==> config.mk <==
export PLATFORM = ihp-sg13g2
export DESIGN_NAME = decode_execute_pipe
export DESIGN_NICKNAME = d
export VERILOG_FILES = /design/src/rtl/rv32i_pkg.sv /design/src/rtl/rf_bypass.sv /design/src/rtl/decode_execute_pipe.sv
export SDC_FILE = /design/constraint.sdc
export NUM_CORES = 2
export LEC_CHECK = 0
export ABC_AREA = 0
export BUFFER_PORTS_ARGS = -buffer_cell sg13g2_buf_2
export CAP_MARGIN = 20
export CORE_MARGIN = 25
export CORE_UTILIZATION = 60
export DETAILED_ROUTE_END_ITERATION = 10
export GPL_TIMING_DRIVEN = 1
export PLACE_DENSITY = 0.8
export REMOVE_ABC_BUFFERS = 1
export SLEW_MARGIN = 25
export SYNTH_ARGS = -nofsm -noshare
export SYNTH_HDL_FRONTEND = slang
export SYNTH_HIERARCHICAL = 1
export SYNTH_SLANG_ARGS = --single-unit
==> constraint.sdc <==
create_clock -name clk -period 4.1 [get_ports clk]
set_input_delay 0.82 -clock clk [delete_from_list [all_inputs] [get_ports clk]]
set_output_delay 0.82 -clock clk [all_outputs]
set_load 0.1 [all_outputs]
==> src/rtl/rv32i_pkg.sv <==
// rtl/rv32i_pkg.sv - shared decode/execute types: ALU op, control bundle, NOP bundle
package rv32i_pkg;

    localparam int DPW_DEFAULT = 32;

    typedef enum logic [3:0] {
        ALU_ADD  = 4'd0,
        ALU_SUB  = 4'd1,
        ALU_AND  = 4'd2,
        ALU_OR   = 4'd3,
        ALU_XOR  = 4'd4,
        ALU_SLT  = 4'd5,
        ALU_SLTU = 4'd6,
        ALU_SLL  = 4'd7,
        ALU_SRL  = 4'd8,
        ALU_SRA  = 4'd9
    } alu_op_t;

    typedef struct packed {
        logic    regwrite;
        logic    load;
        logic    memwrite;
        logic    branch;
        logic    alusrc;
        logic    use_rs1;
        logic    use_rs2;
        alu_op_t alu_ctrl;
    } ctrl_t;

    // Bubble / flushed slot: no side effects, ALU op fixed to ADD.
    localparam ctrl_t CTRL_NOP = '{
        regwrite: 1'b0,
        load:     1'b0,
        memwrite: 1'b0,
        branch:   1'b0,
        alusrc:   1'b0,
        use_rs1:  1'b0,
        use_rs2:  1'b0,
        alu_ctrl: ALU_ADD
    };

endpackage

==> src/rtl/rf_bypass.sv <==
// rtl/rf_bypass.sv - NREG x DPW register file, x0 hardwired, optional write-through
//
// Ports:
//   clk, rst             clock, synchronous active-high reset (clears every entry)
//   we_i/waddr_i/wdata_i write port, committed at posedge
//   raddr_a_i/rdata_a_o  combinational read port A
//   raddr_b_i/rdata_b_o  combinational read port B
module rf_bypass #(
    parameter int  DPW    = 32,
    parameter int  NREG   = 32,
    parameter int  BYPASS = 1,
    localparam int AW     = $clog2(NREG)
) (
    input  logic           clk,
    input  logic           rst,
    input  logic           we_i,
    input  logic [AW-1:0]  waddr_i,
    input  logic [DPW-1:0] wdata_i,
    input  logic [AW-1:0]  raddr_a_i,
    input  logic [AW-1:0]  raddr_b_i,
    output logic [DPW-1:0] rdata_a_o,
    output logic [DPW-1:0] rdata_b_o
);

    logic [DPW-1:0] regs_q [NREG];

    always_ff @(posedge clk) begin
        if (rst) begin
            for (int i = 0; i < NREG; i++) begin
                regs_q[i] <= '0;
            end
        end else if (we_i && (waddr_i != '0)) begin
            regs_q[waddr_i] <= wdata_i;
        end
    end

    // A nonzero read address equal to the write address implies the write
    // targets a real register, so no separate x0 test on the write side.
    always_comb begin
        rdata_a_o = '0;
        if (raddr_a_i != '0) begin
            if ((BYPASS != 0) && we_i && (raddr_a_i == waddr_i)) begin
                rdata_a_o = wdata_i;
            end else begin
                rdata_a_o = regs_q[raddr_a_i];
            end
        end
    end

    always_comb begin
        rdata_b_o = '0;
        if (raddr_b_i != '0) begin
            if ((BYPASS != 0) && we_i && (raddr_b_i == waddr_i)) begin
                rdata_b_o = wdata_i;
            end else begin
                rdata_b_o = regs_q[raddr_b_i];
            end
        end
    end

endmodule

==> src/rtl/decode_execute_pipe.sv <==
// rtl/decode_execute_pipe.sv - ID/EX stage: register file, pipeline register, load-use stall, flush
//
// Ports:
//   clk, rst                 clock, synchronous active-high reset
//   flush_i                  squash the execute slot and drop the decode instruction
//   d_valid_i/d_ready_o      decode-side handshake
//   d_pc_i .. d_imm_i        decode instruction fields
//   wb_we_i/wb_addr_i/wb_data_i  writeback port into the register file
//   e_valid_o/e_ready_i      execute-side handshake
//   e_pc_o .. e_rd2_o        registered instruction fields and operands
//   hazard_o                 a load-use bubble is being inserted this cycle
module decode_execute_pipe
    import rv32i_pkg::*;
#(
    parameter int  DPW       = DPW_DEFAULT,
    parameter int  NREG      = 32,
    parameter int  RF_BYPASS = 1,
    localparam int AW        = $clog2(NREG)
) (
    input  logic           clk,
    input  logic           rst,
    input  logic           flush_i,
    input  logic           d_valid_i,
    output logic           d_ready_o,
    input  logic [DPW-1:0] d_pc_i,
    input  logic [AW-1:0]  d_rs1_i,
    input  logic [AW-1:0]  d_rs2_i,
    input  logic [AW-1:0]  d_rd_i,
    input  ctrl_t          d_ctrl_i,
    input  logic [DPW-1:0] d_imm_i,
    input  logic           wb_we_i,
    input  logic [AW-1:0]  wb_addr_i,
    input  logic [DPW-1:0] wb_data_i,
    output logic           e_valid_o,
    input  logic           e_ready_i,
    output logic [DPW-1:0] e_pc_o,
    output logic [AW-1:0]  e_rs1_o,
    output logic [AW-1:0]  e_rs2_o,
    output logic [AW-1:0]  e_rd_o,
    output ctrl_t          e_ctrl_o,
    output logic [DPW-1:0] e_imm_o,
    output logic [DPW-1:0] e_srca_o,
    output logic [DPW-1:0] e_rd2_o,
    output logic           hazard_o
);

    logic [DPW-1:0] rf_a;
    logic [DPW-1:0] rf_b;

    rf_bypass #(
        .DPW    (DPW),
        .NREG   (NREG),
        .BYPASS (RF_BYPASS)
    ) u_rf (
        .clk       (clk),
        .rst       (rst),
        .we_i      (wb_we_i),
        .waddr_i   (wb_addr_i),
        .wdata_i   (wb_data_i),
        .raddr_a_i (d_rs1_i),
        .raddr_b_i (d_rs2_i),
        .rdata_a_o (rf_a),
        .rdata_b_o (rf_b)
    );

    logic           valid_q, valid_d;
    logic [DPW-1:0] pc_q,    pc_d;
    logic [AW-1:0]  rs1_q,   rs1_d;
    logic [AW-1:0]  rs2_q,   rs2_d;
    logic [AW-1:0]  rd_q,    rd_d;
    ctrl_t          ctrl_q,  ctrl_d;
    logic [DPW-1:0] imm_q,   imm_d;
    logic [DPW-1:0] srca_q,  srca_d;
    logic [DPW-1:0] rd2_q,   rd2_d;

    logic adv;
    logic haz;
    logic wb_live;

    assign adv     = ~valid_q | e_ready_i;
    assign wb_live = wb_we_i & (wb_addr_i != '0);

    // Only a load sitting in execute can stall: its data is not available
    // for forwarding until after the memory stage.
    assign haz = d_valid_i & valid_q & ctrl_q.load & (rd_q != '0) &
                 ((d_ctrl_i.use_rs1 & (d_rs1_i == rd_q)) |
                  (d_ctrl_i.use_rs2 & (d_rs2_i == rd_q)));

    // Flush overrides the stall so the redirected fetch stream never waits.
    assign d_ready_o = ~rst & (flush_i | (adv & ~haz));
    assign hazard_o  = ~rst & ~flush_i & adv & haz;

    always_comb begin
        valid_d = valid_q;
        pc_d    = pc_q;
        rs1_d   = rs1_q;
        rs2_d   = rs2_q;
        rd_d    = rd_q;
        ctrl_d  = ctrl_q;
        imm_d   = imm_q;
        srca_d  = srca_q;
        rd2_d   = rd2_q;
        if (flush_i || (adv && haz)) begin
            // Flushed slot and load-use bubble are both an empty NOP slot.
            valid_d = 1'b0;
            pc_d    = '0;
            rs1_d   = '0;
            rs2_d   = '0;
            rd_d    = '0;
            ctrl_d  = CTRL_NOP;
            imm_d   = '0;
            srca_d  = '0;
            rd2_d   = '0;
        end else if (adv) begin
            valid_d = d_valid_i;
            pc_d    = d_pc_i;
            rs1_d   = d_rs1_i;
            rs2_d   = d_rs2_i;
            rd_d    = d_rd_i;
            ctrl_d  = d_valid_i ? d_ctrl_i : CTRL_NOP;
            imm_d   = d_imm_i;
            srca_d  = rf_a;
            rd2_d   = rf_b;
        end else begin
            // Held instruction: pick up writebacks landing on its sources so
            // the operands are current when execute finally consumes it.
            if (wb_live && (wb_addr_i == rs1_q)) begin
                srca_d = wb_data_i;
            end
            if (wb_live && (wb_addr_i == rs2_q)) begin
                rd2_d = wb_data_i;
            end
        end
    end

    always_ff @(posedge clk) begin
        if (rst) begin
            valid_q <= 1'b0;
            pc_q    <= '0;
            rs1_q   <= '0;
            rs2_q   <= '0;
            rd_q    <= '0;
            ctrl_q  <= CTRL_NOP;
            imm_q   <= '0;
            srca_q  <= '0;
            rd2_q   <= '0;
        end else begin
            valid_q <= valid_d;
            pc_q    <= pc_d;
            rs1_q   <= rs1_d;
            rs2_q   <= rs2_d;
            rd_q    <= rd_d;
            ctrl_q  <= ctrl_d;
            imm_q   <= imm_d;
            srca_q  <= srca_d;
            rd2_q   <= rd2_d;
        end
    end

    assign e_valid_o = valid_q;
    assign e_pc_o    = pc_q;
    assign e_rs1_o   = rs1_q;
    assign e_rs2_o   = rs2_q;
    assign e_rd_o    = rd_q;
    assign e_ctrl_o  = ctrl_q;
    assign e_imm_o   = imm_q;
    assign e_srca_o  = srca_q;
    assign e_rd2_o   = rd2_q;

endmodule

==> impl_metrics.prom <==
# TYPE chip_impl_metric gauge
chip_impl_info{name="violated_checks",value="max-fanout violations"} 1
chip_impl_info{name="crit_slowest_cell",value="a22oi_1"} 1
chip_impl_metric{name="average_size_of_a_mapped_cell",unit="um^2"} 18.1
chip_impl_metric{name="worstPathMaxFanout",unit=""} 8
chip_impl_metric{name="drv_fanout",unit=""} 1
chip_impl_metric{name="cts.clk_slew.worst_paths",unit="ns"} 0.02
chip_impl_info{name="ys_top_cells_by_area",value="dfrbpq_1 (44%), mux4_1 (12%), o21ai_1 (7.9%)"} 1
chip_impl_metric{name="post_synth_num_cell_types",unit=""} 40
chip_impl_metric{name="r2r.worst_path.cells",unit=""} 9
chip_impl_metric{name="drt_first_iter_violations",unit=""} 5604
chip_impl_info{name="post-synth-top-area-cell",value="dfrbpq_1"} 1
chip_impl_metric{name="grt_pass1_wl",unit="um"} 468000
chip_impl_metric{name="stdcell_area",unit="um^2"} 143000
chip_impl_metric{name="xor_xnor_fraction_of_synth_area",unit=""} 0.00319
chip_impl_metric{name="cts_resized",unit=""} 0
chip_impl_metric{name="worst_slew_margin_rel",unit=""} 0.602
chip_impl_metric{name="floorplan_row_count",unit=""} 121
chip_impl_metric{name="clock_latency",unit="ns"} 0.43
chip_impl_metric{name="setup_viol_count_final",unit=""} 0
chip_impl_metric{name="maxClockFrequency",unit="GHz"} 0.314
chip_impl_metric{name="final_max_slew_viol_count",unit=""} 0
chip_impl_metric{name="die_height",unit="um"} 511
chip_impl_metric{name="number_of_antenna_violations_at_the_first_check_in_global_routing",unit=""} 1
chip_impl_metric{name="routed_wl",unit="um"} 327000
chip_impl_metric{name="switching_share",unit=""} 0.175
chip_impl_metric{name="timing_hold_violations_final",unit=""} 0
chip_impl_metric{name="cell_internal_pwr",unit="mW"} 23.7
chip_impl_metric{name="wl_metal2",unit="um"} 148000
chip_impl_metric{name="fin_worst_skew",unit="ns"} 0.0129
chip_impl_metric{name="place_inst",unit=""} 8736
chip_impl_metric{name="finish.net_count",unit=""} 9064
chip_impl_metric{name="remaining_drc_errors",unit=""} 0
chip_impl_metric{name="slowest_delay",unit="ns"} 0.79
chip_impl_metric{name="drive_gt1_frac",unit=""} 0.0922
chip_impl_metric{name="cp_data_arrival_time",unit="ns"} 3.48
chip_impl_metric{name="detailroute.wirelength.metal4",unit="um"} 29300
chip_impl_metric{name="ctsHoldBuffers",unit=""} 0
chip_impl_metric{name="flow.area_growth_from_synthesis",unit="%"} 12.5
chip_impl_metric{name="seq_power_share",unit=""} 0.536
chip_impl_metric{name="finalNonFillerCells",unit=""} 8947
chip_impl_metric{name="synth_simple_gate_area_frac",unit=""} 0.189
chip_impl_metric{name="numClockSinks",unit=""} 1147
chip_impl_info{name="synth_flop_cell",value="dfrbpq_1"} 1
chip_impl_metric{name="detailedRoute.firstPassIterationCount",unit=""} 6
chip_impl_metric{name="share_comb_of_total_power",unit=""} 0.076
chip_impl_metric{name="vias_per_cell",unit=""} 6.74
chip_impl_info{name="critical_path.cell_chain",value="buf_2, buf_2, buf_1, nor2_1, a22oi_1, buf_1, nand4_1, o21ai_1, a21oi_1, or2_1, a21oi_2"} 1
chip_impl_metric{name="final.period_utilization",unit=""} 0.777
chip_impl_metric{name="muxShareOfSynthArea",unit=""} 0.141
chip_impl_metric{name="hold-worst-slack",unit="ns"} 0.291
chip_impl_metric{name="syn_area",unit="um^2"} 127000
chip_impl_metric{name="detailed_place.area",unit="um^2"} 134000
chip_impl_metric{name="grt_start_max_net_pins",unit=""} 17
chip_impl_metric{name="netSwitchingPower",unit="mW"} 5.02
chip_impl_metric{name="tapCellCount",unit=""} 0
chip_impl_metric{name="routed-via-count",unit=""} 60300
chip_impl_metric{name="globalRouteTotalUtil",unit=""} 0.156
chip_impl_metric{name="fp.dieW",unit="um"} 511
chip_impl_info{name="class_of_the_most_critical_setup_path",value="input pin to flip-flop"} 1
chip_impl_metric{name="pwr-share-clk",unit=""} 0.387
chip_impl_metric{name="fp.coreArea",unit="um^2"} 211000
chip_impl_metric{name="start_util",unit=""} 0.605
chip_impl_metric{name="netlist_instances",unit=""} 7042
chip_impl_info{name="tritoncts",value="done"} 1
chip_impl_info{name="final_cell_mix",value="nand2_1 (1230), dfrbpq_1 (1147), tiehi (1147)"} 1
chip_impl_metric{name="max-cap-violations",unit=""} 0
chip_impl_metric{name="wl_per_cell",unit="um"} 36.6
chip_impl_metric{name="overflow_left_after_global_routing",unit=""} 0
chip_impl_metric{name="yosysWarnings",unit=""} 4
chip_impl_metric{name="timing.critical_path.required",unit="ns"} 4.39
chip_impl_metric{name="yosysSeqAreaShare",unit=""} 0.441
chip_impl_metric{name="power.ir.vdd_worst",unit="V"} 0.0128
chip_impl_metric{name="metal3_length",unit="um"} 148000
chip_impl_metric{name="total_power",unit="mW"} 28.7
chip_impl_metric{name="p_leak",unit="nW"} 5110
chip_impl_metric{name="postSynthRegisterBits",unit=""} 1147
chip_impl_metric{name="postCtsSetupBuffers",unit=""} 0
chip_impl_metric{name="dieArea",unit="um^2"} 261000
chip_impl_info{name="final_common_cell",value="nand2_1"} 1
chip_impl_info{name="timing.critical_path.from_type",value="input pin"} 1
chip_impl_info{name="clock_tree.root_cell",value="buf_16"} 1
chip_impl_metric{name="cts-root-to-sink-buffers",unit=""} 4
chip_impl_metric{name="worstHoldPathCells",unit=""} 2
chip_impl_metric{name="place.gp.congestion",unit=""} 0.556
chip_impl_metric{name="antenna_cells",unit=""} 0
chip_impl_metric{name="tritoncts.num_buffers",unit=""} 193
chip_impl_metric{name="final_antenna_net_count",unit=""} 0
chip_impl_info{name="grt_setup_unrepaired",value="false"} 1
chip_impl_metric{name="power_density",unit="nW/um^2"} 200
chip_impl_info{name="synth_comb_area_leader",value="simple AND/OR/NAND/NOR gates"} 1
chip_impl_info{name="timing.critical_path.to_type",value="flip-flop"} 1
chip_impl_info{name="status",value="finished, violations left"} 1
chip_impl_metric{name="port_buffers",unit=""} 289
chip_impl_metric{name="post-synth-top-area-fraction",unit=""} 0.441
chip_impl_metric{name="layout_min_cycle_time",unit="ns"} 3.19
chip_impl_metric{name="compound_cell_area_share_of_the_yosys_netlist",unit=""} 0.127
chip_impl_metric{name="core_util_final",unit=""} 0.681
chip_impl_metric{name="detailed_place_hpwl",unit="um"} 250000
chip_impl_metric{name="number_of_global_route_vias_before_repair",unit=""} 56900
chip_impl_metric{name="worst_pin_slew",unit="ns"} 0.998
chip_impl_metric{name="htreeDepth",unit=""} 5
chip_impl_metric{name="io-pin-count",unit=""} 290
chip_impl_info{name="worstHoldPathType",value="flip-flop to flip-flop"} 1
[cell families (layout without fill, tap and decap cells)]
logic type	Yosys count	in the layout
muxes	553	553
xor gates and xnor gates	28	28
other	2	1147
AOI/OAI and AO/OA	1619	1619
and+or+nand+nor	2867	2867
buffers and inverters	826	1586
DFF	1147	1147
[registers in the layout (all words and copies together) (netlist names)]
name and cells:
e_rd2_o 32, e_valid_o 1, e_pc_o 32, e_imm_o 32, e_srca_o 32, e_ctrl_o 11
e_rs1_o 5, e_rs2_o 5, u_rf/regs_q 992, e_rd_o 5
[through the flow]
step / worst slack [ns] / TNS, ns
final: 0.914 / 0
after global routing: 0.774 / 0
after CTS: 0.886 / 0
after detailed placement: 0.567 / 0
after global placement: 0.618 / 0
after floorplan: -2.82 / -432.81
[power groups by stage]
| stage | sequential [mW] | combinational, mW | clock [mW] |
|---|---|---|---|
| after CTS | 15.4 | 2.13 | 11.0 |
| final | 15.4 | 2.19 | 11.1 |
| after detailed placement | 15.5 | 2.12 | 0 |
| after floorplan | 15.7 | 1.08 | 0 |
| after global routing | 15.4 | 2.30 | 11.4 |
| after global placement | 15.5 | 2.10 | 0 |
[metal layers]
layer | track usage | share of wire | up-vias
Metal5 | 0.00267 | 0.0079 | -
Metal4 | 0.0142 | 0.090 | 140
Metal3 | 0.254 | 0.45 | 3662
Metal2 | 0.363 | 0.45 | 28200
Metal1 | - | - | 28200
[layout make-up]
class	count	area [um^2]
Inverter	47	261
Clock inverter	2	16.3
Clock buffer	209	9480
Timing Repair Buffer	1328	10500
Multi-Input combinational cell	5067	58600
Sequential cell	1147	56200
Tie cell	1147	8320
Fill cell	9487	67200
[Yosys cell counts, types with 3 or more instances]
cell type,number
nand2_1,1230
dfrbpq_1,1147
o21ai_1,1109
nand2b_1,1045
mux4_1,398
buf_8,287
buf_1,250
a21oi_1,176
mux2_1,155
nor2_1,142
buf_4,123
a221oi_1,111
a21oi_2,100
and2_1,99
buf_2,92
a22oi_1,78
nand2_2,78
or2_1,69
nand3_1,51
a21o_1,45
inv_1,44
nor2_2,30
nand4_1,28
buf_16,27
nor2b_1,25
nor4_1,17
nor3_1,16
xor2_1,16
nor4_2,13
xnor2_1,12
nor2b_2,8
nand3b_1,7
inv_2,3
[worst paths after layout]
kind	slack (ns)	endpoint	startpoint
worst max-delay path	0.91	e_rd2_o[14]$_SDFFE_PP0P_	d_rs2_i[0]
worst min-delay path	0.29	e_imm_o[12]$_SDFFE_PP0P_	e_imm_o[12]$_SDFFE_PP0P_
worst min register to register	0.29	e_imm_o[12]$_SDFFE_PP0P_	e_imm_o[12]$_SDFFE_PP0P_
worst max register to register	1.54	e_imm_o[6]$_SDFFE_PP0P_	e_rd_o[1]$_SDFFE_PP0P_
[worst max-delay path, delay by kind of cell]
kind / cells / cell delay (ns)
compound gates: 4 / 1.05
simple gates: 3 / 0.53
buf+inv: 4 / 1.06
No activity file was read; power rests on OpenSTA's default activity.
